[config.mk]
export PLATFORM = ihp-sg13g2
export DESIGN_NAME = baccarat_round_fsm_flat
export DESIGN_NICKNAME = d
export VERILOG_FILES = /design/src/rtl/baccarat_round_if.sv /design/src/rtl/baccarat_round_fsm.sv /design/src/flat_wrapper.sv
export SDC_FILE = /design/constraint.sdc
export NUM_CORES = 1
export LEC_CHECK = 0
export CAP_MARGIN = 20
export CORE_AREA = 18 18 81 84
export DETAILED_ROUTE_END_ITERATION = 8
export DIE_AREA = 0 0 99 102
export DONT_BUFFER_PORTS = 1
export HOLD_SLACK_MARGIN = 0.08
export PLACE_DENSITY = 0.65
export REMOVE_ABC_BUFFERS = 1
export SYNTH_ARGS = -nofsm -noshare
export SYNTH_HDL_FRONTEND = slang
export SYNTH_SLANG_ARGS = --single-unit
[constraint.sdc]
create_clock -name slow_clock -period 1.5 [get_ports slow_clock]
set_input_delay 0.15 -clock slow_clock [delete_from_list [all_inputs] [get_ports slow_clock]]
set_output_delay 0.15 -clock slow_clock [all_outputs]
set_load 0.02 [all_outputs]
[src/rtl/baccarat_round_if.sv]
// Round-controller bus: step/score inputs from the datapath, load strobes and result lights back.
interface baccarat_round_if;
    localparam int unsigned SCORE_W = 4;

    logic               step;
    logic [SCORE_W-1:0] pscore;
    logic [SCORE_W-1:0] dscore;
    logic [SCORE_W-1:0] pcard3;
    logic               load_pcard1;
    logic               load_pcard2;
    logic               load_pcard3;
    logic               load_dcard1;
    logic               load_dcard2;
    logic               load_dcard3;
    logic               player_win_light;
    logic               dealer_win_light;
    logic               done;

    modport master (
        output step, pscore, dscore, pcard3,
        input  load_pcard1, load_pcard2, load_pcard3,
        input  load_dcard1, load_dcard2, load_dcard3,
        input  player_win_light, dealer_win_light, done
    );

    modport slave (
        input  step, pscore, dscore, pcard3,
        output load_pcard1, load_pcard2, load_pcard3,
        output load_dcard1, load_dcard2, load_dcard3,
        output player_win_light, dealer_win_light, done
    );
endinterface

[src/rtl/baccarat_round_fsm.sv]
// Baccarat round controller: sequences card loads, applies natural/third-card rules, latches winner lights.
module baccarat_round_fsm #(
    parameter int unsigned NATURAL_MIN     = 8,
    parameter int unsigned PLAYER_DRAW_MAX = 5,
    parameter int unsigned DEALER_DRAW_MAX = 5
) (
    input  logic             slow_clock,
    input  logic             reset,
    baccarat_round_if.slave  bus
);
    localparam int unsigned STATE_W  = 4;
    localparam int unsigned STROBE_W = 6;

    typedef enum logic [STATE_W-1:0] {
        IDLE, LP1, W1, LD1, W2, LP2, W3, LD2,
        EVAL, W4, LP3, EVAL_B, W5, LD3, CMP, DONE
    } state_t;

    state_t                state;
    state_t                state_next;
    logic [STROBE_W-1:0]   strobes_q;
    logic [STROBE_W-1:0]   strobes_d;
    logic                  player_light_q;
    logic                  player_light_d;
    logic                  dealer_light_q;
    logic                  dealer_light_d;
    logic                  done_q;
    logic                  done_d;
    logic [3:0]            v;
    logic                  natural;
    logic                  dealer_draw;

    // Face cards and tens count as zero for the dealer table
    always_comb begin
        v           = (bus.pcard3 <= 4'd9) ? bus.pcard3 : 4'd0;
        natural     = (bus.pscore >= 4'(NATURAL_MIN)) || (bus.dscore >= 4'(NATURAL_MIN));
        dealer_draw = 1'b0;
        case (bus.dscore)
            4'd0, 4'd1, 4'd2: dealer_draw = 1'b1;
            4'd3:             dealer_draw = (v != 4'd8);
            4'd4:             dealer_draw = (v >= 4'd2) && (v <= 4'd7);
            4'd5:             dealer_draw = (v >= 4'd4) && (v <= 4'd7);
            4'd6:             dealer_draw = (v >= 4'd6) && (v <= 4'd7);
            default:          dealer_draw = 1'b0;
        endcase
    end

    always_ff @(posedge slow_clock) begin
        if (reset) begin
            state <= IDLE;
        end else begin
            state <= state_next;
        end
    end

    always_comb begin
        state_next = state;
        case (state)
            IDLE:   if (bus.step) state_next = LP1;
            LP1:    state_next = W1;
            W1:     if (bus.step) state_next = LD1;
            LD1:    state_next = W2;
            W2:     if (bus.step) state_next = LP2;
            LP2:    state_next = W3;
            W3:     if (bus.step) state_next = LD2;
            LD2:    state_next = EVAL;
            EVAL: begin
                if (natural)                                    state_next = CMP;
                else if (bus.pscore <= 4'(PLAYER_DRAW_MAX))     state_next = W4;
                else if (bus.dscore <= 4'(DEALER_DRAW_MAX))     state_next = W5;
                else                                            state_next = CMP;
            end
            W4:     if (bus.step) state_next = LP3;
            LP3:    state_next = EVAL_B;
            EVAL_B: state_next = dealer_draw ? W5 : CMP;
            W5:     if (bus.step) state_next = LD3;
            LD3:    state_next = CMP;
            CMP:    state_next = DONE;
            DONE:   state_next = DONE;
            default: state_next = IDLE;
        endcase
    end

    // Outputs are decoded from the next state so the registered strobe lines up with the load state
    always_comb begin
        strobes_d      = '0;
        done_d         = 1'b0;
        player_light_d = player_light_q;
        dealer_light_d = dealer_light_q;
        case (state_next)
            LP1:     strobes_d[0] = 1'b1;
            LD1:     strobes_d[1] = 1'b1;
            LP2:     strobes_d[2] = 1'b1;
            LD2:     strobes_d[3] = 1'b1;
            LP3:     strobes_d[4] = 1'b1;
            LD3:     strobes_d[5] = 1'b1;
            DONE:    done_d       = 1'b1;
            default: strobes_d    = '0;
        endcase
        if (state == CMP) begin
            player_light_d = (bus.pscore >= bus.dscore);
            dealer_light_d = (bus.dscore >= bus.pscore);
        end
    end

    always_ff @(posedge slow_clock) begin
        if (reset) begin
            strobes_q      <= '0;
            player_light_q <= 1'b0;
            dealer_light_q <= 1'b0;
            done_q         <= 1'b0;
        end else begin
            strobes_q      <= strobes_d;
            player_light_q <= player_light_d;
            dealer_light_q <= dealer_light_d;
            done_q         <= done_d;
        end
    end

    assign bus.load_pcard1      = strobes_q[0];
    assign bus.load_dcard1      = strobes_q[1];
    assign bus.load_pcard2      = strobes_q[2];
    assign bus.load_dcard2      = strobes_q[3];
    assign bus.load_pcard3      = strobes_q[4];
    assign bus.load_dcard3      = strobes_q[5];
    assign bus.player_win_light = player_light_q;
    assign bus.dealer_win_light = dealer_light_q;
    assign bus.done             = done_q;
endmodule

[src/flat_wrapper.sv]
// flat-port wrapper written by rule: the top's interface ports become plain ports
module baccarat_round_fsm_flat 
#(
    parameter int unsigned NATURAL_MIN     = 8,
    parameter int unsigned PLAYER_DRAW_MAX = 5,
    parameter int unsigned DEALER_DRAW_MAX = 5
)
  (slow_clock, reset, bus_step, bus_pscore, bus_dscore, bus_pcard3, bus_load_pcard1, bus_load_pcard2, bus_load_pcard3, bus_load_dcard1, bus_load_dcard2, bus_load_dcard3, bus_player_win_light, bus_dealer_win_light, bus_done);
  baccarat_round_if bus_i ();
  input  logic slow_clock;
  input  logic reset;
  input wire logic [$bits(bus_i.step)-1:0] bus_step;
  input wire logic [$bits(bus_i.pscore)-1:0] bus_pscore;
  input wire logic [$bits(bus_i.dscore)-1:0] bus_dscore;
  input wire logic [$bits(bus_i.pcard3)-1:0] bus_pcard3;
  output wire logic [$bits(bus_i.load_pcard1)-1:0] bus_load_pcard1;
  output wire logic [$bits(bus_i.load_pcard2)-1:0] bus_load_pcard2;
  output wire logic [$bits(bus_i.load_pcard3)-1:0] bus_load_pcard3;
  output wire logic [$bits(bus_i.load_dcard1)-1:0] bus_load_dcard1;
  output wire logic [$bits(bus_i.load_dcard2)-1:0] bus_load_dcard2;
  output wire logic [$bits(bus_i.load_dcard3)-1:0] bus_load_dcard3;
  output wire logic [$bits(bus_i.player_win_light)-1:0] bus_player_win_light;
  output wire logic [$bits(bus_i.dealer_win_light)-1:0] bus_dealer_win_light;
  output wire logic [$bits(bus_i.done)-1:0] bus_done;
  assign bus_i.step = bus_step;
  assign bus_i.pscore = bus_pscore;
  assign bus_i.dscore = bus_dscore;
  assign bus_i.pcard3 = bus_pcard3;
  assign bus_load_pcard1 = bus_i.load_pcard1;
  assign bus_load_pcard2 = bus_i.load_pcard2;
  assign bus_load_pcard3 = bus_i.load_pcard3;
  assign bus_load_dcard1 = bus_i.load_dcard1;
  assign bus_load_dcard2 = bus_i.load_dcard2;
  assign bus_load_dcard3 = bus_i.load_dcard3;
  assign bus_player_win_light = bus_i.player_win_light;
  assign bus_dealer_win_light = bus_i.dealer_win_light;
  assign bus_done = bus_i.done;
  baccarat_round_fsm #(.NATURAL_MIN(NATURAL_MIN), .PLAYER_DRAW_MAX(PLAYER_DRAW_MAX), .DEALER_DRAW_MAX(DEALER_DRAW_MAX)) u_core (.slow_clock(slow_clock), .reset(reset), .bus(bus_i));
endmodule
==> qor.csv, run 1 <==
metric,value,unit
outcome,finished clean,
drt first pass iters,4,
CTS tree,built,
Area after DPL,1511,sq um
initial core utilization,37.42,%
share of layout cells above drive strength 1,5.085,%
Slew Limit Fails,0,
Tot Pwr,660.7,uW
Worst Path Required,1560,ps
Worst Hold End,u_core.bus.dealer_win_light,
root buf cell,buf_2,
H-tree depth,1,
Worst-Margin Slew,188.6,ps
gr ovfl total,0,
Worst setup EP type,flip-flop,
Setup Buffers After CTS,0,
Layout Area Growth over Synthesis,5.078,%
VDD IR max,1980,uV
"Slowest-stage cell, CP",dfrbpq_1,
Max-Cap Viols,0,
P_sw,109.3,uW
R2R Path Start,u_core.state[3],
WL Metal4,44,um
ANT cells,0,
Total GRT Usage,3.609,%
Hold Buf Count CTS,2,
Hold Path Depth,2,
largest net degree at the start of global routing,9,
well tap count,0,
post-synth top area share,42.44,%
DIE HEIGHT,102,um
Non-Filler Instances,118,
routed via count,680,
IO Count,24,
DR WL Metal3,1164,um
vias in the first global route,669,
P_int,551.2,uW
hold path startpoint,reset,
Clock Latency Late Sink,170,ps
initial antenna violation count,0,
nets,134,
Setup TNS,0,ps
pins over their fanout limit,0,
critical path peak fanout,8,
Most used DFF post-synth,dfrbpq_1,
Mapped Cells,101,
Seq pwr share,73.7,%
Port Buffers,0,
"Seq/Total Area, Yosys",42.44,%
Sw Share,16.54,%
PostCTS Resize Cnt,0,
skew final,0.8156,ps
"Buf+Inv Stages, Crit Path",0,
die area,10100,sq um
Via-to-Cell Ratio,5.763,
area of the core,4010,sq um
Synth Register Bits,13,
Routed Antenna Nets,0,
Netlist cell types,24,
crit path time final,978.6,ps
WL final,2430,um
Fin. Hold Viols,0,
worst r2r dst,u_core.state[1],
PD cells,419.0,nW/um^2
Hold WC Path Type,in2reg,
CP startpoint,u_core.state[3],
Slew HR,92.48,%
Tcrit/Tclk final,65.24,%
RSZ-0062 raised after global routing,no,
CTS Buf Count,3,
Critical Path AT,1040,ps
Die W,99,um
Logic pwr share,10.0,%
Area contributors post-synth,"dfrbpq_1, a21oi_1, nor3_1",
leading area contributor after synthesis,dfrbpq_1,
Post-Syn Area,1501,sq um
crit-path cells,"nand3b_1, nand2b_1, a221oi_1, nor3_1, a21o_1",
cell area after layout,1577,sq um
DRC,0,
# fillers,251,
Worst Setup Start Kind,flip-flop,
"count leader, synth",dfrbpq_1,
RePlAce Congestion,0.5245,
Avg Inst Size Synth,14.86,sq um
Cells after DPL,112,
synth warn,1,
FF-to-FF path depth,5,
"Reg clk slew, reported paths",70,ps
R2R Setup Slk,520,ps
first-pass GRT wire length,4010,um
DRT Metal2 WL,1221,um
DRT iter0 DRCs,90,
critical path class,reg2reg,
CP top delay family,simple AND/OR/NAND/NOR gates,
P_leak,158.0,nW
clk buf depth,2,
part of the power in the clock network,16.3,%
detailed placement HPWL,1993,um
commonest cells in the synthesized netlist,"dfrbpq_1, a21oi_1, nor2_1, inv_1, nor3_1",
max incr delay on CP,280,ps
Final Setup Violations,0,
FP Rows,17,
Wirelength per Cell,20.59,um
fmax,1022,MHz
Sink Count,13,
==> how the worst max path moves through the flow <==
| stage | cells after the start | slack (ps) | endpoint |
|---|---|---|---|
| final | 5 | 520 | u_core.state[1] |
| after global routing | 5 | 440 | u_core.state[1] |
| after CTS | 5 | 540 | u_core.state[1] |
| after detailed placement | 5 | 550 | u_core.state[1] |
| after global placement | 5 | 600 | u_core.state[1] |
| after floorplan | 5 | 600 | u_core.state[1] |
==> cell usage in the layout, fill, tap and decap left out, types with 4 or more instances in the layout <==
cell and n:
a21oi_1 11, dfrbpq_1 13, inv_1 10, nand2_1 6, nand2b_1 5, nor2_1 10
nor2b_1 4, nor3_1 9, nor4_1 5, o21ai_1 6, tiehi 13, xor2_1 4
==> sequential cells by signal, summed over array words and instances (netlist names) <==
signal                       flops
u_core.state                     4
u_core.strobes_q                 6
u_core.bus.player_win_light      1
u_core.bus.done                  1
u_core.bus.dealer_win_light      1
==> logic make-up (layout without fill, tap and decap cells) <==
group	Yosys count	in the layout	share of synthesized area, %
simple gates	48	48	28.54
compound gates	22	22	14.87
flops	13	13	42.44
buf+inv	13	18	9.794
xor+xnor	4	4	3.869
other cells	1	13	0.4837
==> layout make-up <==
class	count	area (sq um)	area share, %
clock inverters	1	5.443	0.3452
inverters	9	48.99	3.107
multi-input cells	74	709.4	44.99
clock buffers	3	27.22	1.726
repair buffers	5	54.43	3.452
flip-flops and latches	13	636.9	40.39
tie cells	13	94.35	5.984
==> routing by layer <==
metal	vias to the layer above	part of all wire, %	global-route usage [%]
Metal1	373	-	-
Metal4	0	1.8	0
Metal2	299	50	8.933
Metal3	8	48	5.797
Metal5	-	0	0
==> power by group through the flow <==
stage          sequential [mW]  combinational [mW]  clock [mW]
6_report                 0.487              0.0664       0.107
2_1_floorplan            0.498              0.0454           0
4_1_cts                  0.486              0.0656       0.115
3_3_place_gp             0.496              0.0597           0
5_1_grt                  0.486              0.0750       0.128
3_5_place_dp             0.496              0.0606           0
==> through the flow <==
stage | hold WS (ps) | setup WS (ps) | util [%]
floorplan | 202.7 | 599.8 | -
global placement | 209.5 | 596.5 | 37.69
detailed placement | 211.4 | 554.8 | 37.69
CTS | 87.52 | 535.6 | 39.32
global route | 86.81 | 437.7 | 39.32
finish | 97.60 | 521.4 | 39.32
Note: power is estimated with default switching activity, not from simulation.
==> run 2: changes to the inputs <==
--- a/config.mk
+++ b/config.mk
@@ -11,7 +11,7 @@
 export DIE_AREA = 0 0 99 102
 export DONT_BUFFER_PORTS = 1
 export HOLD_SLACK_MARGIN = 0.08
-export PLACE_DENSITY = 0.65
+export PLACE_DENSITY = 0.67
 export REMOVE_ABC_BUFFERS = 1
 export SYNTH_ARGS = -nofsm -noshare
 export SYNTH_HDL_FRONTEND = slang
==> constraint.sdc (replaced) <==
create_clock -name slow_clock -period 0.85 [get_ports slow_clock]
set_input_delay 0.085 -clock slow_clock [delete_from_list [all_inputs] [get_ports slow_clock]]
set_output_delay 0.085 -clock slow_clock [all_outputs]
set_load 0.02 [all_outputs]
==> qor.csv, run 2 (synthesis gave the netlist of run 1 again) <==
metric,value,unit,change
Via-to-Cell Ratio,5.446,,-5.5%
largest net degree at the start of global routing,12,,+3
routed via count,708,,+4.1%
skew final,3.942,ps,+3.126 ps
WL Metal4,34,um,-23%
Routed Antenna Nets,0,,unchanged
die area,10100,sq um,unchanged
Top reg by flops,u_core.strobes_q,,
Hold WC Path Type,in2reg,,
DRT Metal2 WL,1436,um,+18%
detailed placement HPWL,2096,um,+5.2%
ANT cells,0,,unchanged
CTS tree,built,,
area of the core,4010,sq um,unchanged
DRC,0,,unchanged
CTS Buf Count,3,,unchanged
Layout Area Growth over Synthesis,12.82,%,
VDD IR max,8277,uV,+320%
DRT iter0 DRCs,82,,-8.9%
outcome,"complete, but fails checks",,
Tcrit/Tclk final,101.2,%,+36 points
Worst-Margin Slew,201.4,ps,+12.71 ps
share of layout cells above drive strength 1,12.31,%,+7.2 points
gr ovfl total,0,,unchanged
most frequent cells in the layout,"buf_1, tiehi, a21oi_1, inv_1",,
DIE HEIGHT,102,um,unchanged
fmax,1162,MHz,+14%
drt first pass iters,4,,unchanged
Metal2 usage,9.967,%,+1.0 points
# fillers,257,,+2.4%
WL final,2580,um,+6.2%
Die W,99,um,unchanged
busiest grt layer,Metal2,,
Max-Cap Viols,0,,unchanged
Hold Path Depth,1,,-1
Worst setup EP type,flip-flop,,
clk buf depth,2,,unchanged
Largest register FFs,6,,unchanged
root buf cell,buf_2,,
"Core Util, Final",42.22,%,+2.9 points
Slew HR,91.97,%,-0.51 points
Clock Latency Late Sink,170,ps,about the same
Hold Buf Count CTS,1,,-1
Final Setup Violations,1,,+1
"Reg clk slew, reported paths",70,ps,about the same
well tap count,0,,unchanged
critical path class,reg2reg,,
hold_ws,-43.26,ps,-140.9 ps
IO Count,24,,unchanged
FF-to-FF path depth,5,,unchanged
RePlAce Congestion,0.5221,,-0.46%
nets,146,,+9.0%
P_leak,149.7,nW,-5.2%
Metal3 Use GR,5.537,%,-0.26 points
cell area after layout,1693,sq um,+7.4%
Worst Path Required,920,ps,-640 ps
PD cells,703.0,nW/um^2,+68%
RSZ-0062 raised after global routing,yes,,
Setup WS post-layout,-10.61,ps,-532.0 ps
Wirelength per Cell,19.85,um,-3.6%
FP Rows,17,,unchanged
pins over their fanout limit,0,,unchanged
critical path peak fanout,4,,-4
Area after DPL,1586,sq um,+4.9%
initial core utilization,37.42,%,unchanged
Sink Count,13,,unchanged
Port Buffers,0,,unchanged
H-tree depth,1,,unchanged
Total GRT Usage,3.765,%,+0.16 points
biggest regs,"u_core.strobes_q: 6 flops, u_core.state: 4 flops",,
first-pass GRT wire length,4284,um,+6.8%
Slew Limit Fails,0,,unchanged
Worst Setup Start Kind,flip-flop,,
vias in the first global route,733,,+9.6%
Critical Path AT,930,ps,-110 ps
Metal4 usage,0,%,unchanged
crit path time final,860.6,ps,-118.0 ps
Fin. Hold Viols,7,,+7
initial antenna violation count,0,,unchanged
DR WL Metal3,1109,um,-4.7%
failing checks,"negative hold slack, negative setup slack",,
## run 2: metrics by stage
stage                     setup WS [ps]  hold slack [ps]  instances  setup TNS (ps)  power, mW
after global placement           -15.93            145.3        122          -18.99     0.9871
after detailed placement         -33.58            146.5        122          -55.95     0.9904
after floorplan                  -50.17            137.7        109          -50.17     0.9596
final                            -10.61           -43.26        130          -10.61      1.190
after global routing             -77.35           -57.67        130          -187.0      1.239
after CTS                        -17.92           -44.13        129          -20.25      1.189
## run 2: what timing repair did
action	4_1_cts	5_1_grt
setup buffers	2	1
pin swaps	3	2
resized for setup	5	5
endpoints found under the hold margin	13	10
endpoints found under the setup margin	5	5
## run 2: path summary, 6_finish.rpt
check	endpoint	slack [ps]	startpoint
setup / recovery	u_core.state[1]	-10	u_core.state[0]
hold / removal	u_core.bus.player_win_light	-40	reset
hold reg to reg	u_core.bus.player_win_light	370	u_core.bus.player_win_light
setup reg to reg	u_core.state[1]	-10	u_core.state[0]
## run 2: report_power, final
part / internal [mW] / switching (mW)
registers: 0.847 / 0.0147
logic: 0.0682 / 0.0668
clock network: 0.0744 / 0.119
total: 0.989 / 0.200
## run 2: cell type report
type,count,area (sq um),share of cell area (%)
sequential,13,644.1,38.05
inverter,9,48.99,2.894
clock inverter,1,5.443,0.3215
multi-input combinational,74,720.3,42.55
clock buffer,3,27.22,1.608
tie,13,94.35,5.573
timing repair buffer,17,152.4,9.003
## run 2: critical path, stage by stage, from the launching register on
cell and delay (ps):
dfrbpq_2 230, nand3b_1 110, nand2b_1 100, a221oi_1 140, nor3_1 70, a21o_1 110
## run 2: routing by layer
metal | up-vias | share of wire, %
Metal5 | - | 0
Metal4 | 0 | 1.3
Metal3 | 4 | 43
Metal2 | 306 | 56
Metal1 | 398 | -
